<file path="config.mk">
export PLATFORM = asap7
export DESIGN_NAME = fp_add_arb
export DESIGN_NICKNAME = d
export VERILOG_FILES = /design/src/rtl/fp_add_arb.sv
export SDC_FILE = /design/constraint.sdc
export NUM_CORES = 1
export LEC_CHECK = 0
export BUFFER_PORTS_ARGS = -buffer_cell BUFx2_ASAP7_75t_R
export CORE_MARGIN = 3
export CORE_UTILIZATION = 52
export CORNER = TC
export DETAILED_ROUTE_END_ITERATION = 16
export PLACE_DENSITY = 0.83
export SYNTH_ARGS = -nofsm -noshare
export SYNTH_HDL_FRONTEND = slang
export SYNTH_SLANG_ARGS = --single-unit
</file>
<file path="constraint.sdc">
# times in ps, capacitances in fF
create_clock -name clk -period 430 [get_ports clk]
set_input_delay 21.5 -clock clk [delete_from_list [all_inputs] [get_ports clk]]
set_output_delay 21.5 -clock clk [all_outputs]
set_load 1 [all_outputs]
</file>
<file path="src/rtl/fp_add_arb.sv">
// fp_add_arb: round-robin scheduler sharing one pipelined FP adder among
// NUM_REQ requesters. Each issued operand pair is tagged with its requester
// index in a shadow pipeline of LATENCY stages, so every returned sum can be
// steered back to the requester that issued it.
//
// Ports
//   clk, rst_n        : rising-edge clock, asynchronous active-low reset
//   en                : grant enable; in-flight operations complete regardless
//   req_vld/req_rdy   : per-requester handshake (req_rdy is the grant)
//   req_a, req_b      : packed operand pairs, requester i at [32i+31:32i]
//   add_in_vld/a/b    : registered issue to the adder
//   add_sum_vld/sum   : result from the adder, LATENCY cycles after issue
//   res_vld, res_sum  : one-hot result strobe and shared result data
//   busy              : issue register or any tag stage holds an operation
//   seq_err           : sticky; adder result and tag pipeline disagreed
//
// Handshake: a pair is transferred on a rising edge where req_vld[i] and
// req_rdy[i] are both high. req_rdy is combinational from req_vld, ptr and en
// only, is at most one-hot, and the requester may hold req_vld high to
// present a fresh pair every cycle. Results have no backpressure.
module fp_add_arb #(
   parameter int NUM_REQ = 4,
   parameter int LATENCY = 8,
   parameter int IDW     = $clog2(NUM_REQ)
) (
   input  logic                   clk,
   input  logic                   rst_n,
   input  logic                   en,
   input  logic [NUM_REQ-1:0]     req_vld,
   output logic [NUM_REQ-1:0]     req_rdy,
   input  logic [NUM_REQ*32-1:0]  req_a,
   input  logic [NUM_REQ*32-1:0]  req_b,
   output logic                   add_in_vld,
   output logic [31:0]            add_a,
   output logic [31:0]            add_b,
   input  logic                   add_sum_vld,
   input  logic [31:0]            add_sum,
   output logic [NUM_REQ-1:0]     res_vld,
   output logic [31:0]            res_sum,
   output logic                   busy,
   output logic                   seq_err
);

   localparam logic [IDW:0]   NR_W    = (IDW+1)'(NUM_REQ);
   localparam logic [IDW-1:0] NR_LAST = IDW'(NUM_REQ-1);

   logic [IDW-1:0]     ptr;
   logic [2*NUM_REQ-1:0] vld2;
   logic [NUM_REQ-1:0] rot;
   logic               gnt_any;
   logic [IDW-1:0]     gnt_off;
   logic [IDW:0]       gnt_sum;
   logic [IDW-1:0]     gnt_id;
   logic [31:0]        sel_a;
   logic [31:0]        sel_b;
   logic [IDW-1:0]     iss_id;
   logic [LATENCY-1:0] tag_vld;
   logic [IDW-1:0]     tag_id [LATENCY];
   logic               tail_vld;
   logic [IDW-1:0]     tail_id;

   // Rotate the request vector so bit k is requester (ptr+k) mod NUM_REQ;
   // the lowest set bit is then the round-robin winner.
   assign vld2 = {req_vld, req_vld} >> ptr;
   assign rot  = vld2[NUM_REQ-1:0];

   always_comb begin
      gnt_any = 1'b0;
      gnt_off = '0;
      // Scan downward so the lowest offset is the one left standing.
      for (int k = NUM_REQ-1; k >= 0; k--) begin
         if (en && rot[k]) begin
            gnt_any = 1'b1;
            gnt_off = IDW'(k);
         end
      end
      gnt_sum = {1'b0, ptr} + {1'b0, gnt_off};
      if (gnt_sum >= NR_W) begin
         gnt_sum = gnt_sum - NR_W;
      end
      gnt_id = gnt_sum[IDW-1:0];
   end

   always_comb begin
      req_rdy = '0;
      sel_a   = '0;
      sel_b   = '0;
      for (int i = 0; i < NUM_REQ; i++) begin
         if (gnt_id == IDW'(i)) begin
            req_rdy[i] = gnt_any;
            sel_a      = req_a[i*32 +: 32];
            sel_b      = req_b[i*32 +: 32];
         end
      end
   end

   // Issue register; operands hold their last value when nothing is issued.
   always_ff @(posedge clk or negedge rst_n) begin
      if (!rst_n) begin
         ptr        <= '0;
         add_in_vld <= 1'b0;
         add_a      <= '0;
         add_b      <= '0;
         iss_id     <= '0;
      end else begin
         add_in_vld <= gnt_any;
         if (gnt_any) begin
            ptr    <= (gnt_id == NR_LAST) ? '0 : gnt_id + IDW'(1);
            add_a  <= sel_a;
            add_b  <= sel_b;
            iss_id <= gnt_id;
         end
      end
   end

   // Tag pipeline: stage 0 captures on the same edge the adder samples its
   // operands, so the tail stage lines up with add_sum_vld.
   always_ff @(posedge clk or negedge rst_n) begin
      if (!rst_n) begin
         tag_vld <= '0;
         for (int s = 0; s < LATENCY; s++) begin
            tag_id[s] <= '0;
         end
      end else begin
         tag_vld[0] <= add_in_vld;
         tag_id[0]  <= iss_id;
         for (int s = 1; s < LATENCY; s++) begin
            tag_vld[s] <= tag_vld[s-1];
            tag_id[s]  <= tag_id[s-1];
         end
      end
   end

   assign tail_vld = tag_vld[LATENCY-1];
   assign tail_id  = tag_id[LATENCY-1];

   // Return stage: deliver only when tag and adder agree; any disagreement
   // is a sequencing fault that latches until reset.
   always_ff @(posedge clk or negedge rst_n) begin
      if (!rst_n) begin
         res_vld <= '0;
         res_sum <= '0;
         seq_err <= 1'b0;
      end else begin
         for (int i = 0; i < NUM_REQ; i++) begin
            res_vld[i] <= tail_vld && add_sum_vld && (tail_id == IDW'(i));
         end
         if (tail_vld && add_sum_vld) begin
            res_sum <= add_sum;
         end
         if (tail_vld != add_sum_vld) begin
            seq_err <= 1'b1;
         end
      end
   end

   assign busy = add_in_vld | (|tag_vld);

endmodule

</file>
==> impl_results.md, run 1 <==
* Status: finished, final reports clean
* Highest Clock Rate at 2.38 GHz
* Vias at 15,228
* P per Cell Area at 13,500 nW/um2
* Remaining global-route overflow at 0
* Fillers at 1,163
* Crit-path slowest cell: DFFASRHQNx1
* Worst path max stage delay at 61 ps
* Max_cap viols at 0
* CTS Buffer Depth at 2
* CP Data Arrival Time at about 480 ps
* Core Area at 268 um2
* Remaining DRCs at 0
* CTS sink count at 130
* I/O pins at 403
* All-layer global routing usage at 0.131
* Primary FF master, synth: DFFASRHQNx1
* Critical Path Start Type: flop
* Slew margin rel. at 0.0493
* CTS Buf Count at 17
* Max-slew violations at 0
* H-Tree Depth at 4
* Routed len/inst at 2.84 um
* Distinct cells, synth at 30
* CP Buf/Inv Count at 5
* Die Wd at 22.6 um
* Yosys Warn Count at 1
* Asr flop ratio synth at 1.00
* Fin crit share at 0.977
* M3 Usage GRT at 0.251
* Critical path, cell by cell: BUFx3 > NAND2x1 > OA211x2 > OA211x2 > BUFx6f > OAI21x1 > BUFx6f > NAND2x1 > BUFx8 > OA222x2 > BUFx2 > AOI22x1
* Hold crit path type: in2reg
* Cell area after synthesis at 143 um2
* Critical path type: reg2reg
* Vias per cell at 7.47
* Vias in the first global route at 14,326
* Die height at ~23 um
* Nets at about 2,200
* Placer Congestion at 0.563
* CP required at between 400 and 500 ps
* Slew of the pin with the lowest slew margin at 304 ps
* Initial core utilization at 0.535
* Area of the multi-input gates at between 70 and 80 um2
* Worst vdd ir at 6.71 mV
* Antenna cells at 0
* CP Capture Type: flop
* Worst Setup Slack, final at 9.87 ps
* First-pass GRT wire length at ~8.4 mm
* CTS Root Cell: BUFx4
* DRT antenna net count at 0
* M2 WL at 1.44 mm
* CP Max Fanout at 39
* M4 usage at 0.0816
* DR WL M4 at 1.13 mm
* Final setup fails at 0
* Area Growth Syn to Fin at 45.3%
* Yosys reg bits at 130
* CTS tree: done
* Min cycle time layout at 420 ps
* Total Wirelength at 5.79 mm
* Largest net degree at the start of global routing at ~120
* Detailed placement HPWL at 3.84 mm
* Die area at 510 um2
* Clock slew at reported path FFs at around 17 ps
* Fraction of layout cells with a size suffix above 1 at 0.557
* Register area share after synthesis at 0.344
* GR Layer Usage M2 at 0.232
* Port buffer count at ~400
* Hold Fails Final Rpt at 0
* Delay-heaviest family, CP: compound AO/OA/AOI/OAI gates
* Finished Core Util at 0.777
* Synthesized netlist cell count at 1,106
* Syn avg cell area at between 0.1 and 0.15 um2
* DR WL M3 at between 2 and 3 mm
* Initial drt markers at 375
* Initial DRT Pass Iterations at 4
* Pleak at between 150 and 200 nW
* RSZ-0062 raised after global routing: yes
* Register Area at 49.3 um2
* Dpl ws at -9.90 ps
* Overall Power at 2.81 mW
* Most Used Layer, Global Route: M3
* Clock latency on the worst-skew pair at 85 ps
* Final Skew at 6.02 ps
* Row count at 60
worst reg2reg max path, delay by kind of cell, from the launching register on:
| family | cells | stage delay, ps |
|---|---|---|
| and+or+nand+nor | 2 | 21 |
| DFF | 1 | 61 |
| buffers and inverters | 5 | 135 |
| AOI/OAI and AO/OA | 5 | 175 |
cells in the mapped netlist, types with 2 or more instances:
cell / number / share of area
AOI22x1: 40 / 0.041
AND4x1: 27 / 0.019
BUFx2: 98 / 0.050
OR2x2: 2 / 0.0012
BUFx6f: 5 / 0.0051
OA22x2: 26 / 0.026
OA21x2: 77 / 0.055
OA211x2: 30 / 0.024
OR4x1: 27 / 0.019
AND3x1: 101 / 0.062
OR3x1: 3 / 0.0018
AND2x2: 84 / 0.051
INVx1: 136 / 0.042
XNOR2x2: 2 / 0.0022
BUFx4f: 2 / 0.0016
DFFASRHQNx1: 130 / 0.34
NAND2x1: 125 / 0.076
AOI21x1: 2 / 0.0016
AOI211x1: 40 / 0.049
AO21x1: 66 / 0.040
OA222x2: 39 / 0.048
AO221x1: 25 / 0.025
BUFx3: 12 / 0.0073
placed cells by master (no fill, tap or decap), types with 65 or more instances in the layout:
cell / instances
AND2x2: 82
AND3x1: 100
AO21x1: 65
BUFx2: 719
DFFASRHQNx1: 130
INVx1: 135
NAND2x1: 124
OA21x2: 77
TIEHIx1: 130
cell families after synthesis:
family | after synthesis | synth area share
xor+xnor | 2 | 0.00224
buf+inv | 253 | 0.106
flops | 130 | 0.344
other cells | 1 | 0.000306
compound gates | 348 | 0.314
simple gates | 372 | 0.234
power by group:
group | internal [mW] | total (mW) | switching [mW]
clock network | 0.201 | 0.379 | 0.178
logic | 0.919 | 1.82 | 0.900
registers | 0.535 | 0.613 | 0.0778
worst paths after layout:
kind,startpoint,to,slack (ps),cells after the start
max in group asynchronous,rst_n,add_a[7]$_DFFE_PN0P_,363,5
max,ptr[0]$_DFFE_PN0P_,add_b[20]$_DFFE_PN0P_,10,12
max reg2reg,ptr[0]$_DFFE_PN0P_,add_b[20]$_DFFE_PN0P_,10,12
min in group asynchronous,rst_n,tag_vld[1]$_DFF_PN0_,7,5
min reg2reg,tag_id[5]$_DFF_PN0_,tag_id[3]$_DFF_PN0_,42,1
min,req_a[118],add_a[22]$_DFFE_PN0P_,3,4
layer usage:
metal	part of all wire	up-vias
M7	0	-
M3	0.44	1758
M2	0.25	7730
M5	0.11	2
M4	0.20	327
M6	0	0
M1	-	5411
metrics by stage:
step | hold slack, ps | area, um2 | cells | TNS [ps]
2_1_floorplan | 0.337 | 149 | 1235 | 0
3_3_place_gp | 47.1 | 176 | 1668 | -40.9
3_5_place_dp | 47.3 | 176 | 1668 | -428
4_1_cts | 0.391 | 206 | 2025 | 0
5_1_grt | 0.150 | 208 | 2038 | -6.42
6_report | 2.76 | 208 | 2038 | 0
state kept, by name (all words and copies together), names as in the netlist:
| name | cells |
|---|---|
| ptr | 2 |
| res_vld | 4 |
| iss_id | 2 |
| res_sum | 32 |
| seq_err | 1 |
| add_b | 32 |
| tail_id | 2 |
| tag_vld | 8 |
| tag_id | 14 |
| add_in_vld | 1 |
| add_a | 32 |
repair_timing:
item | 4_1_cts | 5_1_grt
cloned | 1 | 0
pin swaps | 5 | 11
setup buffers | 11 | 5
endpoints found under the hold margin | 154 | 8
endpoints found under the setup margin | 67 | 43
hold buffers | 313 | 8
layout make-up:
class,instances,share of cell area
tap,120,0.0168
sequential,130,0.237
clock inverter,13,0.0107
timing repair buffer,767,0.280
multi-input combinational,723,0.381
inverter,136,0.0289
tie,130,0.0273
clock buffer,19,0.0182
Power figures use the tool's default switching activity.
==> inputs of run 2 (changes only) <==
CORE_ASPECT_RATIO = 0.6   (was unset)
==> impl_results.md, run 2 (synthesis results as in run 1) <==
* Max-slew violations at 0 (unchanged)
* Largest regs: add_a: 32 flops, add_b: 32 flops, res_sum: 32 flops
* Hold path depth at 5 (+1)
* RR Startpoint: ptr[0]$_DFFE_PN0P_
* Remaining DRCs at 0 (unchanged)
* Fillers at 1,277 (+9.8%)
* Placed cell count at 1,649 (-1.1%)
* Critical Path Start: ptr[0]$_DFFE_PN0P_
* Routed len/inst at 2.90 um (+2.1%)
* WHS Endpoint: add_a[9]$_DFFE_PN0P_
* CTS Buf Count at 17 (unchanged)
* DR WL M4 at 964 um (-15%)
* Slew of the pin with the lowest slew margin at 198 ps (-106 ps)
* P per Cell Area at 14,300 nW/um2 (+6.2%)
* Final instance area at 199 um2 (-4.5%)
* Slew margin rel. at 0.381 (+0.331)
* First-pass GRT wire length at 7.89 mm (-5.7%)
* Initial core utilization at 0.539 (+0.00423)
* Fin crit share at 0.985 (+0.00756)
* I/O pins at 403 (unchanged)
* CTS sink count at 130 (unchanged)
* Most common cell after layout, fill and taps aside: BUFx2
* Final Skew at 5.29 ps (-0.732 ps)
* Finished Core Util at 0.748 (-0.0290)
* Largest net degree at the start of global routing at 65 (-44%)
* CTS Buffer Depth at 2 (unchanged)
* Critical Path Start Type: flop
* DR WL M3 at 2.30 mm (-11%)
* Detailed placement HPWL at 3.95 mm (+2.7%)
* Initial DRT Pass Iterations at 5 (+1)
* CTS tree: done
* Pleak at 146 nW (-5.2%)
* Placer Congestion at 0.592 (+5.2%)
* H-Tree Depth at 4 (unchanged)
* CP Data Arrival Time at 402 ps (-75 ps)
* CP Max Fanout at 7 (-82%)
* Highest Clock Rate at 2.36 GHz (-0.77%)
* Dpl ws at 21.8 ps (+31.7 ps)
* Row count at 46 (-23%)
* Hold Fails Final Rpt at 0 (unchanged)
* Critical path type: reg2out
* R2R cell count at 13 (+1)
* Clock slew at reported path FFs at 14 ps (-4 ps)
* Final setup fails at 0 (unchanged)
* Worst vdd ir at 6.56 mV (-2.1%)
* Die area at 517 um2 (+1.3%)
* DRT antenna net count at 0 (unchanged)
* Fin cells at 1,893 (-7.1%)
* CP Capture Type: output port
* Die Wd at 27.4 um (+21%)
* Die height at 18.9 um (-17%)
* Total Wirelength at 5.49 mm (-5.2%)
* Min-delay src: req_a[9]
* All-layer global routing usage at 0.122 (-0.00979)
* CP required at 409 ps (-79 ps)
* Nets at 2,084 (-5.3%)
* Status: finished, final reports clean
* Post-DP Area at 176 um2 (about the same)
* Hold crit path type: in2reg
* Reg-to-reg slack, setup at 8 ps (about the same)
* Antenna cells at 0 (unchanged)
* Vias in the first global route at 13,428 (-6.3%)
* M2 WL at 1.45 mm (+0.69%)
* Clock latency on the worst-skew pair at 78 ps (-7 ps)
* Core Area at 266 um2 (-0.78%)
* CTS Root Cell: BUFx8
* Vias at 14,351 (-5.8%)
* Initial drt markers at 444 (+18%)
* RSZ-0062 raised after global routing: yes
* Most frequent cells in the layout: BUFx2 (603), INVx1 (135), DFFASRHQNx1 (130), TIEHIx1 (130), NAND2x1 (125)
* Vias per cell at 7.58 (+1.5%)
* Fraction of layout cells with a size suffix above 1 at 0.527 (-0.0299)
* Area Growth Syn to Fin at 38.8%
* Overall Power at 2.85 mW (+1.4%)
* Worst Setup Slack, final at 6.62 ps (-3.25 ps)
* Port buffer count at 402 (unchanged)
* Remaining global-route overflow at 0 (unchanged)
* Worst r2r dst: add_a[14]$_DFFE_PN0P_
* Min cycle time layout at 423 ps (+3.25 ps)
* Max_cap viols at 0 (unchanged)
## run 2: cell types whose count changed in the layout (fill, tap and decap cells not counted), moves of 4 or more
cell	before	now
BUFx10	20	5
BUFx16f	0	16
INVx4	1	5
BUFx6f	16	10
BUFx3	24	34
BUFx2	719	603
## run 2: metrics by stage
stage	setup TNS, ps	hold WS (ps)
floorplan	0	0.337
global placement	0	46.8
detailed placement	0	47.2
CTS	0	1.27
global route	-15.0	2.01
finish	0	5.35
## run 2: worst max path at each step
stage	slack [ps]	cells after the start	endpoint
after global routing	-5	9	req_rdy[1]
after global placement	29	8	add_b[13]$_DFFE_PN0P_
final	7	9	req_rdy[2]
after CTS	2	9	req_rdy[1]
after detailed placement	22	8	add_b[13]$_DFFE_PN0P_
after floorplan	70	10	add_b[23]$_DFFE_PN0P_
## run 2: report_power, final
group	switching [mW]	total, mW	leakage, nW	internal, mW
sequential	0.0757	0.612	22.9	0.537
combinational	0.866	1.73	112	0.866
clock	0.181	0.505	11.0	0.323
total	1.12	2.85	146	1.73
## run 2: critical path, stage by stage, from the launching register on
cell	delay [ps]
DFFASRHQNx1	58
BUFx3	27
NAND2x1	11
OA211x2	39
OA211x2	53
BUFx3	26
OR2x2	30
AO22x2	34
AND2x2	21
BUFx2	22
## run 2: area by class of cell
class | count | area (um2) | share of cell area
sequential | 130 | 49.3 | 0.248
clock inverter | 8 | 0.787 | 0.00396
tap | 92 | 2.68 | 0.0135
tie | 130 | 5.69 | 0.0286
clock buffer | 24 | 6.44 | 0.0324
timing repair buffer | 651 | 49.0 | 0.247
multi-input combinational | 722 | 78.8 | 0.396
inverter | 136 | 5.99 | 0.0302
## run 2: routing by layer
| layer | vias up | track usage | share of wire |
|---|---|---|---|
| M5 | 8 | 0.101 | 0.14 |
| M2 | 7321 | 0.216 | 0.26 |
| M1 | 5175 | - | - |
| M3 | 1503 | 0.214 | 0.42 |
| M6 | 0 | 0 | 0 |
| M4 | 344 | 0.0751 | 0.18 |
| M7 | - | 0 | 0 |
## run 2: repair_timing
item,CTS,global route
hold buffers,201,0
endpoints found under the setup margin,4,13
resized for setup,4,4
pin swaps,3,5
setup buffers,8,3
endpoints found under the hold margin,135,0
==> inputs of run 3 (changes only) <==
SETUP_SLACK_MARGIN = 15.0   (was unset)
==> impl_results.md, run 3 (synthesis results as in run 1) <==
* Status: finished, final reports clean
* CTS Root Cell: BUFx8
* P per Cell Area at 14,300 nW/um2 (about the same)
* H-Tree Depth at 4 (unchanged)
* Clock group share of total power at 0.175 (-0.002)
* Die height at 18.9 um (unchanged)
* Clock latency on the worst-skew pair at 78 ps (about the same)
* Remaining global-route overflow at 0 (unchanged)
* Vias at 14,684 (+2.3%)
* Die area at 517 um2 (unchanged)
* Highest Clock Rate at 2.37 GHz (+0.42%)
* Sw frac at 0.394 (-0.000530)
* Row count at 46 (unchanged)
* Area Growth Syn to Fin at 40.4%
* Slew of the pin with the lowest slew margin at 213 ps (+14.7 ps)
* Initial drt markers at 433 (-2.5%)
* CTS sink count at 130 (unchanged)
* Fillers at 1,273 (-0.31%)
* Critical Path Start Type: flop
* Placed cell count at 1,649 (unchanged)
* Port buffer count at 402 (unchanged)
* CTS Buf Count at 17 (unchanged)
* Most frequent cells in the layout: BUFx2 (615), INVx1 (135), DFFASRHQNx1 (130), TIEHIx1 (130), NAND2x1 (125)
* Switching power at 1.13 mW (+0.94%)
* Final Skew at 5.49 ps (+0.201 ps)
* Detailed placement HPWL at 3.95 mm (unchanged)
* Nets at 2,107 (+1.1%)
* CP Capture Type: flop
* Core Area at 266 um2 (unchanged)
* Fraction of layout cells with a size suffix above 1 at 0.533 (+0.00597)
* Clock slew at reported path FFs at 12 ps (about the same)
* Die Wd at 27.4 um (unchanged)
* CP required at 504 ps (+95 ps)
* Critical path type: reg2reg
* Total Wirelength at 5.59 mm (+2.0%)
* RSZ-0062 raised after global routing: yes
* Routed len/inst at 2.92 um (+0.73%)
* CP Data Arrival Time at 495 ps (+93 ps)
* Int Power at 1.75 mW (+1.2%)
* Antenna cells at 0 (unchanged)
* CTS tree: done
* Fin crit share at 0.980 (-0.00411)
* CP Max Fanout at 11 (+4)
* Pleak at 149 nW (+2.5%)
* All-layer global routing usage at 0.122 (+0.000735)
* Reg-to-reg slack, setup at 8 ps (about the same)
* Final setup fails at 0 (unchanged)
* Placer Congestion at 0.592 (unchanged)
* Initial DRT Pass Iterations at 4 (-1)
* Vias in the first global route at 13,504 (+0.57%)
* Initial core utilization at 0.539 (unchanged)
* Largest regs: add_a: 32 flops, add_b: 32 flops, res_sum: 32 flops
* Slew margin rel. at 0.335 (-0.0460)
* Max-slew violations at 0 (unchanged)
* Hold crit path type: in2async
* CTS Buffer Depth at 2 (unchanged)
* I/O pins at 403 (unchanged)
* Finished Core Util at 0.757 (+0.00873)
* Most common cell after layout, fill and taps aside: BUFx2
* First-pass GRT wire length at 7.95 mm (+0.76%)
* Sequential share of power at 0.213 (-0.002)
* Fin cells at 1,916 (+1.2%)
* Power share of the combinational group at 0.612 (+0.004)
* Max_cap viols at 0 (unchanged)
* Worst vdd ir at 6.58 mV (+0.21%)
* Min cycle time layout at 422 ps (-1.77 ps)
* Largest net degree at the start of global routing at 65 (unchanged)
* Vias per cell at 7.66 (+1.1%)
* Remaining DRCs at 0 (unchanged)
* Hold Fails Final Rpt at 0 (unchanged)
* DRT antenna net count at 0 (unchanged)
run 3: metal layers:
metal | GRT usage | up-vias | wire length (um)
M7 | 0 | - | 0
M6 | 0 | 0 | 0
M5 | 0.0996 | 6 | 769
M4 | 0.0717 | 351 | 976
M3 | 0.217 | 1557 | 2370
M2 | 0.220 | 7543 | 1470
M1 | - | 5227 | -
run 3: critical path, stage by stage, from the launching register on:
cell         delay (ps)
DFFASRHQNx1          58
BUFx3                26
NAND2x1              11
OA211x2              40
OA211x2              57
BUFx3                29
OR2x6                27
AO22x2               31
BUFx3                31
BUFx6f               29
NAND2x1              14
BUFx2                20
AOI22x1              10
BUFx2                25
run 3: per-stage QoR:
stage / hold slack [ps] / power (mW) / setup WS (ps) / setup TNS (ps) / area, um2
after detailed placement: 47.2 / 2.19 / 21.8 / 0 / 176
after CTS: 1.52 / 2.82 / 2.78 / 0 / 199
after global placement: 46.8 / 2.17 / 28.5 / 0 / 176
final: 5.69 / 2.88 / 8.39 / 0 / 201
after floorplan: 0.337 / 1.89 / 70.3 / 0 / 149
after global routing: 2.55 / 2.97 / -0.187 / -0.187 / 201
run 3: final timing paths:
| kind | startpoint | cells after the start | to |
|---|---|---|---|
| worst max-delay path | ptr[0]$_DFFE_PN0P_ | 13 | add_b[30]$_DFFE_PN0P_ |
| worst min register to register | tag_id[10]$_DFF_PN0_ | 1 | tag_id[8]$_DFF_PN0_ |
| max in group asynchronous | rst_n | 5 | add_a[4]$_DFFE_PN0P_ |
| worst min-delay path | rst_n | 4 | add_b[19]$_DFFE_PN0P_ |
| worst max register to register | ptr[0]$_DFFE_PN0P_ | 13 | add_b[30]$_DFFE_PN0P_ |
| min in group clk | req_b[63] | 4 | add_b[31]$_DFFE_PN0P_ |
run 3: layout make-up:
cell class / count / area, um2 / area share
repair buffers: 672 / 50.9 / 0.253
tie cells: 130 / 5.69 / 0.0283
multi-input cells: 724 / 79.2 / 0.394
clock buffers: 24 / 6.44 / 0.0321
well taps: 92 / 2.68 / 0.0133
flip-flops and latches: 130 / 49.3 / 0.245
inverters: 136 / 5.99 / 0.0298
clock inverters: 8 / 0.787 / 0.00392
run 3: power groups by stage:
| stage | sequential, mW | combinational, mW | clock (mW) |
|---|---|---|---|
| 4_1_cts | 0.611 | 1.71 | 0.505 |
| 6_report | 0.613 | 1.76 | 0.503 |
| 2_1_floorplan | 0.604 | 1.28 | 0 |
| 3_3_place_gp | 0.619 | 1.55 | 0 |
| 3_5_place_dp | 0.621 | 1.57 | 0 |
| 5_1_grt | 0.619 | 1.84 | 0.520 |
run 3: repair_timing:
action,in CTS,in global routing
setup endpoints to repair,4,41
pin swaps,4,11
setup buffers,8,11
cloned,0,4
endpoints found under the hold margin,135,0
hold buffers,212,0
resized for setup,4,15
